## config.mk

```make
export PLATFORM = ihp-sg13g2
export DESIGN_NAME = mp_add_seq
export DESIGN_NICKNAME = d
export VERILOG_FILES = /design/src/rtl/mp_add_seq.sv
export SDC_FILE = /design/constraint.sdc
export NUM_CORES = 1
export LEC_CHECK = 0
export ABC_CLOCK_PERIOD_IN_PS = 3100
export BUFFER_PORTS_ARGS = -buffer_cell sg13g2_buf_2
export CORE_AREA = 35 35 185 300
export CTS_CLUSTER_DIAMETER = 200
export DETAILED_ROUTE_END_ITERATION = 16
export DIE_AREA = 0 0 220 335
export GPL_TIMING_DRIVEN = 0
export PLACE_DENSITY = 0.68
export RECOVER_POWER = 50
export SETUP_SLACK_MARGIN = 0.15
export SYNTH_ARGS = -nofsm -noshare
export SYNTH_HDL_FRONTEND = slang
export SYNTH_SLANG_ARGS = --single-unit
```

## constraint.sdc

```tcl
create_clock -name clk -period 3.1 [get_ports clk]
set_clock_uncertainty 0.1 [all_clocks]
set_input_delay 0.155 -clock clk [delete_from_list [all_inputs] [get_ports clk]]
set_output_delay 0.155 -clock clk [all_outputs]
set_load 0.01 [all_outputs]
```

## src/rtl/mp_add_seq.sv

```systemverilog
// Sequential 64-bit adder: one 16-bit slice reused over four passes with a rippled carry.
// Define ADDER_SUB_EN to add the sub port (A-B through inverted B and a forced carry-in).
module mp_add_seq (
    input  logic        clk,
    input  logic        rst,
    input  logic        in_valid,
    output logic        in_ready,
    input  logic [63:0] a,
    input  logic [63:0] b,
    input  logic        cin,
`ifdef ADDER_SUB_EN
    input  logic        sub,
`endif
    output logic        out_valid,
    input  logic        out_ready,
    output logic [63:0] sum,
    output logic        co,
    output logic        busy,
    output logic [1:0]  dbg_state
);

    // Handshake: a transfer happens on a rising edge where valid and ready are both high;
    // in_ready is high only in IDLE and out_valid only in DONE, so the two never overlap.
    typedef enum logic [1:0] {
        IDLE = 2'd0,
        RUN  = 2'd1,
        DONE = 2'd2
    } state_t;

    state_t      state;
    logic [63:0] a_r;
    logic [63:0] b_r;
    logic [1:0]  idx;
    logic        carry;
    logic [15:0] x;
    logic [15:0] y;
    logic [16:0] slice;

    assign dbg_state = state;

    always_comb begin
        x     = a_r[16*idx +: 16];
        y     = b_r[16*idx +: 16];
        slice = {1'b0, x} + {1'b0, y} + {16'b0, carry};
    end

    always_ff @(posedge clk) begin
        if (rst) begin
            state     <= IDLE;
            a_r       <= '0;
            b_r       <= '0;
            idx       <= '0;
            carry     <= 1'b0;
            sum       <= '0;
            co        <= 1'b0;
            in_ready  <= 1'b1;
            out_valid <= 1'b0;
            busy      <= 1'b0;
        end else begin
            case (state)
                IDLE: begin
                    if (in_valid) begin
                        a_r      <= a;
`ifdef ADDER_SUB_EN
                        // Two's complement subtract: invert B, carry-in of 1 replaces cin.
                        b_r      <= sub ? ~b : b;
                        carry    <= sub | cin;
`else
                        b_r      <= b;
                        carry    <= cin;
`endif
                        idx      <= '0;
                        state    <= RUN;
                        in_ready <= 1'b0;
                        busy     <= 1'b1;
                    end
                end
                RUN: begin
                    sum[16*idx +: 16] <= slice[15:0];
                    carry             <= slice[16];
                    idx               <= idx + 2'd1;
                    if (idx == 2'd3) begin
                        co        <= slice[16];
                        state     <= DONE;
                        out_valid <= 1'b1;
                    end
                end
                DONE: begin
                    if (out_ready) begin
                        state     <= IDLE;
                        out_valid <= 1'b0;
                        busy      <= 1'b0;
                        in_ready  <= 1'b1;
                    end
                end
                default: begin
                    state     <= IDLE;
                    out_valid <= 1'b0;
                    busy      <= 1'b0;
                    in_ready  <= 1'b1;
                end
            endcase
        end
    end

endmodule

```

==> flow_summary.ini, run 1 <==
[setup_path]
crit_slowest_cell = mux4_1
crit_top_cell = buf_2
critPathMaxFanout = 8
required_ps = 3170
r2r.worst_path.cells = 15
max_stage_delay_ps = 380
worstPathArrival_ps = 2890
path_cells = buf_16 -> buf_8 -> buf_2 -> buf_2 -> buf_2 -> mux4_1 -> and3_1 -> a21oi_1 -> nand2_2 -> buf_8 -> buf_1 -> xnor2_1 -> buf_2 -> nand2_1 -> a21oi_1
critical_path_class = reg2reg
start_kind = flip-flop
setup.worst_path.end_class = flip-flop

[synthesis]
syn_area_um2 = 18610
synth.distinct_cells = 35
ys_seq_area_share_pct = 52.90
synthCells = 1116
synthFlopType = dfrbpq_1
syn_avg_cell_area_um2 = 16.68
ys_warn_count = 1
ys_ff_latch = 201

[min_path]
hold_path.class = in2reg
hold_depth = 5

[timing]
setup_viol = 0
period_share_pct = 91.09
fanout_violations = 0
rsz0062_at_grt = false
hold_viol_final = 0
tightest_slew_ps = 338.5
drv_slew = 0
min_period_ps = 2824
fmax_mhz = 354.1
maxSlewHeadroom_pct = 86.50

[final_layout]
fillCellCount = 1912
syn_to_final_growth_pct = 39.62
fin_nets = 1903
diodes = 0
drive_gt1_share_pct = 10.67
layout.cells.non_filler = 1772
final_core_util_pct = 66.54

[die]
core.rowCount = 69
fp.dieArea_um2 = 73700
io_pins = 203
core-area_um2 = 39060
die_w_um = 220
die_y_um = 335
tap-cell-count = 0
start_util_pct = 47.65

[route]
drc_errors = 0
drt_iter0_markers = 621
wl_um = 55370
wl_metal3_um = 22450
wl_metal4_um = 4581
wl_metal2_um = 28340
routed-via-count = 10301
vias_per_cell = 5.813
drt-wirelength-per-cell_um = 31.24
drt-pass1-iter-count = 5
ant_nets = 0

[grt]
grt_pass1_wl_um = 79250
grt_usage_pct = 9.664
overflow = 0
grt_max_degree = 9
first_global_vias = 10095
grt_antenna_before_repair = 0

[clock_tree]
clk_pin_slew_worst_paths_ps = 30
ctsRootBufferMaster = buf_8
htree_levels = 2
clock_latency_ps = 300
cts_tree = built
clkSinkCount = 201
cts_buffer_depth = 3
numCtsBuffers = 31

[placement]
dp.cells = 1601
place_congestion = 0.5355
dp_hpwl_um = 44100
port-buffer-count = 201

[power]
p_leak_nw = 988.1
power_w = 0.006645
cellPowerDensity_nw_per_um2 = 255.7
irDropWorstVdd_uv = 5033

[outcome]
status = complete, no violations

[run]
max-cap-violations = 0
[repair_timing]
action	CTS	global route
gates resized for setup	3	6
endpoints found under the hold margin	130	0
pin swaps	1	3
hold buffers	129	0
setup buffers	1	6
setup endpoints to repair	50	36
[metal layers]
metal | vias to the layer above | GRT usage, % | share of wire (%)
Metal5 | - | 0 | 0
Metal4 | 0 | 1.100 | 8.3
Metal3 | 457 | 13.69 | 41
Metal2 | 4755 | 25.11 | 51
Metal1 | 5089 | - | -
[logic make-up (layout without fill, tap and decap cells)]
| group | after synthesis | after routing | synth area share (%) |
|---|---|---|---|
| other | 1 | 201 | 0.03899 |
| buffers and inverters | 104 | 560 | 4.747 |
| AND/OR/NAND/NOR | 507 | 507 | 21.40 |
| flip-flops | 201 | 201 | 52.90 |
| XOR/XNOR | 29 | 29 | 2.261 |
| AO/OA/AOI/OAI | 241 | 241 | 12.01 |
| multiplexers | 33 | 33 | 6.648 |
[worst paths after layout]
check,startpoint,to,slack (ps)
setup / recovery,idx[0],sum[29],280
hold / removal,cin,carry,70
setup reg to reg,idx[0],sum[29],280
hold reg to reg,sum[7],sum[7],180
[critical path: cells and delay by family (launching register included)]
kind	cells	cell delay, ps
muxes	1	380
and+or+nand+nor	3	300
DFF	1	210
xor gates and xnor gates	1	110
AOI/OAI and AO/OA	2	350
buffers and inverters	8	1230
[through the flow]
stage | setup WS, ps | cell area [um^2] | hold WS, ps | setup TNS, ps
final | 276.1 | 25990 | 68.41 | 0
after global routing | 151.8 | 25990 | 83.08 | 0
after CTS | 162.2 | 26060 | 70.08 | 0
after detailed placement | -109.3 | 22500 | 180.8 | -1188
after global placement | 594.0 | 21890 | 175.5 | 0
after floorplan | 1060 | 20070 | 160.8 | 0
[final cells by class]
type	count	area, um^2	share of cell area [%]
Clock buffer	34	1433	5.515
Multi-Input combinational cell	810	7876	30.31
Sequential cell	201	9847	37.89
Buffer	92	818.3	3.149
Tie cell	201	1459	5.613
Timing Repair Buffer	421	4485	17.26
Clock inverter	1	5.443	0.02094
Inverter	12	65.32	0.2513
[Yosys cell counts, types with 9 or more instances]
library cell	instances	area (um^2)
xnor2_1	18	261.3
dfrbpq_1	201	9847
inv_1	12	65.32
nor2_1	26	188.7
a21oi_1	195	1769
xor2_1	11	159.7
nor4_1	10	108.9
nor3_1	26	235.9
a22oi_1	9	97.64
buf_1	82	595.1
or2_1	10	90.72
nand3_1	32	290.3
nand2_1	365	2649
o21ai_1	30	272.2
mux4_1	32	1219
[power by group]
group | switching, W | internal [W] | total [W]
logic | 0.000381 | 0.000326 | 0.000707
clock network | 0.000772 | 0.00147 | 0.00224
registers | 0.0000420 | 0.00365 | 0.00370
total | 0.00119 | 0.00545 | 0.00664
[state kept, by name (all words and copies together) (netlist names)]
| signal | count |
|---|---|
| busy | 1 |
| co | 1 |
| in_ready | 1 |
| dbg_state | 2 |
| out_valid | 1 |
| b_r | 64 |
| a_r | 64 |
| carry | 1 |
| sum | 64 |
| idx | 2 |
[placed cells by master, fill, tap and decap left out]
master	synthesis	routed
a21o_1	3	3
a21oi_1	195	195
a21oi_2	1	1
a221oi_1	3	3
a22oi_1	9	9
and2_1	7	7
and3_1	8	8
buf_1	82	234
buf_16	2	31
buf_2	2	141
buf_4	3	4
buf_8	3	8
dfrbpq_1	201	201
dlygate4sd3_1	0	129
inv_1	12	13
mux2_1	1	1
mux4_1	32	32
nand2_1	365	365
nand2_2	1	1
nand2b_1	8	8
nand2b_2	1	1
nand3_1	32	32
nand3b_1	1	1
nand4_1	2	2
nor2_1	26	26
nor2_2	1	1
nor2b_1	2	2
nor3_1	26	26
nor3_2	1	1
nor4_1	10	10
o21ai_1	30	30
or2_1	10	10
or3_1	6	6
tiehi	1	201
xnor2_1	18	18
xor2_1	11	11
(Power assumes the default switching activity.)
==> run 2, diff against run 1 <==
--- a/config.mk
+++ b/config.mk
@@ -8,11 +8,11 @@
 export ABC_CLOCK_PERIOD_IN_PS = 3100
 export BUFFER_PORTS_ARGS = -buffer_cell sg13g2_buf_2
 export CORE_AREA = 35 35 185 300
-export CTS_CLUSTER_DIAMETER = 200
+export CTS_CLUSTER_DIAMETER = 100
 export DETAILED_ROUTE_END_ITERATION = 16
 export DIE_AREA = 0 0 220 335
 export GPL_TIMING_DRIVEN = 0
-export PLACE_DENSITY = 0.68
+export PLACE_DENSITY = 0.74
 export RECOVER_POWER = 50
 export SETUP_SLACK_MARGIN = 0.15
 export SYNTH_ARGS = -nofsm -noshare
==> flow_summary.ini, run 2 (synthesized netlist as in run 1, its figures left out) <==
[placement]
dpl-instance-area_um2 = 22500
dp_hpwl_um = 43890
place_congestion = 0.5422
port-buffer-count = 201

[route]
drt-pass1-iter-count = 5
ant_nets = 0
drc_errors = 0
wl_um = 57030
drt_iter0_markers = 1060
vias_per_cell = 6.029
routed-via-count = 10666
wl_metal3_um = 22800
drt-wirelength-per-cell_um = 32.24
wl_metal4_um = 5358
wl_metal2_um = 28870

[power]
irDropWorstVdd_uv = 3171
p_sw_share_pct = 18.25
p_sw_w = 0.001217
p_leak_nw = 996.9
combPwrFrac_pct = 10.7
clkPwrFrac_pct = 33.8
cellPowerDensity_nw_per_um2 = 256.7
power.internal_w = 0.005449
p_seq_share_pct = 55.5

[die]
core.rowCount = 69
start_util_pct = 47.65
fp.dieArea_um2 = 73700
tap-cell-count = 0
die_y_um = 335
die_w_um = 220
io_pins = 203
core-area_um2 = 39060

[final_layout]
final_common_cell = nand2_1
fin_area_um2 = 25970
top_regs = a_r x64, b_r x64, sum x64
final_cell_mix = 365 x nand2_1, 234 x buf_1, 201 x dfrbpq_1, 201 x tiehi, 194 x a21oi_1
fillCellCount = 1860
final_core_util_pct = 66.49
drive_gt1_share_pct = 10.57
syn_to_final_growth_pct = 39.54
diodes = 0
fin_nets = 1900

[setup_path]
setup.worst_path.end_class = flip-flop
r2r_start = idx[1]
crit_top_cell = buf_4
reg2reg_slack_ps = 300
cp_num_buf_inv = 6
critical_path_class = reg2reg
required_ps = 3160
crit_slowest_cell = buf_1
path_cells = buf_8 -> buf_4 -> buf_1 -> mux4_1 -> or2_1 -> o21ai_1 -> nor3_2 -> a221oi_1 -> a21o_1 -> buf_4 -> a22oi_1 -> nand2b_2 -> buf_4 -> buf_1 -> and3_1 -> nor3_1
timing.rr.end = sum[47]
critPathMaxFanout = 8
crit_family = buffers and inverters
worstPathArrival_ps = 2850
max_stage_delay_ps = 300
r2r.worst_path.cells = 16
start_kind = flip-flop

[run]
max-cap-violations = 0

[timing]
hold_viol_final = 0
setup_viol = 0
period_share_pct = 90.17
fanout_violations = 0
drv_slew = 0
tightest_slew_ps = 378.1
fmax_mhz = 357.7
rsz0062_at_grt = false
min_period_ps = 2795
tns_ps = 0
maxSlewHeadroom_pct = 84.92

[clock_tree]
clkSinkCount = 201
cts_buffer_depth = 3
clk_pin_slew_worst_paths_ps = 30
clock_latency_ps = 300
numCtsBuffers = 31
cts_tree = built
ctsRootBufferMaster = buf_8
htree_levels = 2

[min_path]
min_to = carry
min_from = cin
hold_path.class = in2reg
hold_depth = 5

[grt]
overflow = 0
grt_pass1_wl_um = 81750
first_global_vias = 10104
grt_max_degree = 9
grt_antenna_before_repair = 0
grt_usage_pct = 9.976

[outcome]
status = complete, no violations
-- run 2: metal layers --
layer | vias to the layer above | GRT usage (%) | part of all wire, %
Metal1 | 5087 | - | -
Metal5 | - | 0 | 0.0018
Metal2 | 4978 | 26.45 | 51
Metal3 | 599 | 13.86 | 40
Metal4 | 2 | 0.9427 | 9.4
-- run 2: tightest hold or removal path, delay by kind of cell --
family | cells | cell delay (ps)
compound gates | 3 | 160
simple gates | 1 | 40
buf+inv | 1 | 70
-- run 2: through the flow --
stage	power (W)	setup slack [ps]	hold slack [ps]	cells
5_1_grt	0.006831	159.2	80.60	1769
3_3_place_gp	0.004257	637.4	175.3	1517
3_5_place_dp	0.004313	-111.4	179.7	1601
2_1_floorplan	0.004062	1060	160.8	1316
6_report	0.006667	304.7	81.97	1769
4_1_cts	0.006647	168.8	71.41	1766
-- run 2: worst max path at each step --
stage,startpoint,end,slack [ps],depth (start not counted)
floorplan,idx[0],sum[47],1060,14
detailed placement,idx[0],sum[45],-110,14
finish,idx[1],sum[47],300,16
global route,idx[1],carry,160,16
global placement,idx[0],sum[61],640,14
CTS,idx[1],sum[52],170,14
-- run 2: repair_timing --
item	4_1_cts	5_1_grt
setup endpoints to repair	42	34
resized for setup	3	5
pin swaps	1	2
setup buffers	1	3
hold endpoints to repair	131	0
hold buffers	129	0
-- run 2: power by group through the flow --
stage	registers (W)	logic, W	clock network [W]
after global routing	0.00370	0.000773	0.00235
after floorplan	0.00371	0.000349	0
after detailed placement	0.00372	0.000589	0
after CTS	0.00369	0.000696	0.00226
after global placement	0.00372	0.000537	0
final	0.00370	0.000716	0.00225
-- run 2: final cells by class --
class                           count  area, um^2  share of cell area [%]
Buffer                             92       818.3                   3.151
Clock buffer                       34        1433                   5.519
Clock inverter                      1       5.443                 0.02096
Inverter                           12       65.32                  0.2515
Multi-Input combinational cell    810        7882                   30.35
Sequential cell                   201        9847                   37.91
Tie cell                          201        1459                   5.616
Timing Repair Buffer              418        4463                   17.18
==> run 3, diff against run 2 <==
--- a/config.mk
+++ b/config.mk
@@ -11,8 +11,9 @@
 export CTS_CLUSTER_DIAMETER = 100
 export DETAILED_ROUTE_END_ITERATION = 16
 export DIE_AREA = 0 0 220 335
+export GPL_ROUTABILITY_DRIVEN = 0
 export GPL_TIMING_DRIVEN = 0
-export PLACE_DENSITY = 0.74
+export PLACE_DENSITY = 0.78
 export RECOVER_POWER = 50
 export SETUP_SLACK_MARGIN = 0.15
 export SYNTH_ARGS = -nofsm -noshare
==> flow_summary.ini, run 3 (synthesized netlist as in run 1, its figures left out) <==
[outcome]
status = complete, no violations

[final_layout]
top_regs = a_r x64, b_r x64, sum x64
layout.cells.non_filler = 1770
multiInputGateArea_um2 = 7876
syn_to_final_growth_pct = 39.53
layout.area.seq_um2 = 9847
fin_nets = 1901
final_common_cell = nand2_1
final_cell_mix = 365 x nand2_1, 234 x buf_1, 201 x dfrbpq_1, 201 x tiehi, 195 x a21oi_1
diodes = 0
fillCellCount = 1829
drive_gt1_share_pct = 10.56

[setup_path]
required_ps = 3170
path_depth = 17
reg2reg_slack_ps = 300
timing.rr.end = sum[29]
startpoint = idx[1]
worstPathArrival_ps = 2870
path_cells = buf_8 -> buf_4 -> buf_1 -> mux4_1 -> xor2_1 -> nand4_1 -> nor3_2 -> a221oi_1 -> a21o_1 -> buf_4 -> nand2_2 -> buf_8 -> buf_1 -> xnor2_1 -> buf_2 -> nand2_1 -> a21oi_1
setup.worst_path.end_class = flip-flop
max_stage_delay_ps = 310
critical_path_class = reg2reg
crit_family = buffers and inverters
crit_slowest_cell = buf_1
critPathMaxFanout = 8
cp_num_buf_inv = 7
r2r_start = idx[1]
r2r.worst_path.cells = 17
start_kind = flip-flop
setup.worst_path.end = sum[29]

[timing]
rsz0062_at_grt = false
fmax_mhz = 357.2
finalWorstSetupSlack_ps = 300.4
tightest_slew_ps = 376.1
maxSlewHeadroom_pct = 85.00
min_period_ps = 2800
period_share_pct = 90.31
drv_slew = 0
setup_viol = 0
hold_viol_final = 0
fanout_violations = 0

[power]
cellPowerDensity_nw_per_um2 = 257.1
irDropWorstVdd_uv = 3821
p_leak_nw = 1008

[route]
vias_per_cell = 5.959
drc_errors = 0
wl_um = 56420
routed-via-count = 10548
drt_iter0_markers = 872
ant_nets = 0
drt-wirelength-per-cell_um = 31.88
drt-pass1-iter-count = 7

[min_path]
hold_depth = 4
hold_path.class = in2reg

[grt]
first_global_vias = 10189
overflow = 0
grt_usage_pct = 9.837
grt_antenna_before_repair = 0
grt_max_degree = 11
grt_pass1_wl_um = 80890

[clock_tree]
clkSinkCount = 201
clock_latency_ps = 300
cts_tree = built
htree_levels = 2
cts_buffer_depth = 3
clk_pin_slew_worst_paths_ps = 30
ctsRootBufferMaster = buf_8
numCtsBuffers = 31

[die]
fp.dieArea_um2 = 73700
core.rowCount = 69
die_y_um = 335
start_util_pct = 47.65
core-area_um2 = 39060
io_pins = 203
die_w_um = 220
tap-cell-count = 0

[placement]
dp.cells = 1599
dp_hpwl_um = 43740
place_ws_ps = -35.49
port-buffer-count = 201

[run]
max-cap-violations = 0
-- run 3: per-layer routing --
metal | track usage, % | vias to the layer above | routed length [um]
Metal1 | - | 5094 | -
Metal2 | 26.02 | 4882 | 28500
Metal3 | 13.47 | 568 | 22390
Metal4 | 1.234 | 4 | 5517
Metal5 | 0 | - | 6
-- run 3: worst reg2reg max path, stage delays in order (launching register included) --
cell and delay (ps):
dfrbpq_1 190, buf_8 100, buf_4 110, buf_1 310, mux4_1 290, xor2_1 220, nand4_1 170, nor3_2 130
a221oi_1 150, a21o_1 150, buf_4 90, nand2_2 40, buf_8 80, buf_1 150, xnor2_1 120, buf_2 130
nand2_1 70, a21oi_1 70
-- run 3: worst min path at each step --
stage,startpoint,end,slack (ps)
CTS,in_valid,in_ready,100
global route,cin,carry,120
global placement,sum[55],sum[55],180
detailed placement,sum[23],sum[23],180
floorplan,a[0],a_r[0],160
finish,in_valid,in_ready,110
-- run 3: where the power goes --
group | internal (W) | switching [W] | total (W)
sequential | 0.00365 | 0.0000434 | 0.00370
combinational | 0.000326 | 0.000391 | 0.000717
clock | 0.00147 | 0.000793 | 0.00226
-- run 3: through the flow --
stage	hold slack, ps	TNS, ps	power [W]	area (um^2)	util, %
6_report	108.4	0	0.006677	25970	66.49
2_1_floorplan	160.8	0	0.004062	20070	-
3_5_place_dp	180.8	-323.8	0.004312	22480	57.56
4_1_cts	96.00	0	0.006643	26030	66.65
5_1_grt	116.3	0	0.006832	25970	66.49
3_3_place_gp	176.4	0	0.004258	21890	56.04
-- run 3: repair_timing --
| action | in CTS | in global routing |
|---|---|---|
| endpoints found under the hold margin | 131 | 0 |
| pin swaps | 0 | 2 |
| hold buffers | 129 | 0 |
| cloned | 0 | 0 |
| gates resized for setup | 2 | 5 |
| endpoints found under the setup margin | 45 | 44 |
| setup buffers | 0 | 5 |
-- run 3: area by class of cell --
class / instances / share of cell area [%]
tie: 201 / 5.617
inverter: 12 / 0.2515
clock buffer: 34 / 5.519
buffer: 92 / 3.151
multi-input combinational: 810 / 30.33
timing repair buffer: 419 / 17.20
sequential: 201 / 37.91
clock inverter: 1 / 0.02096
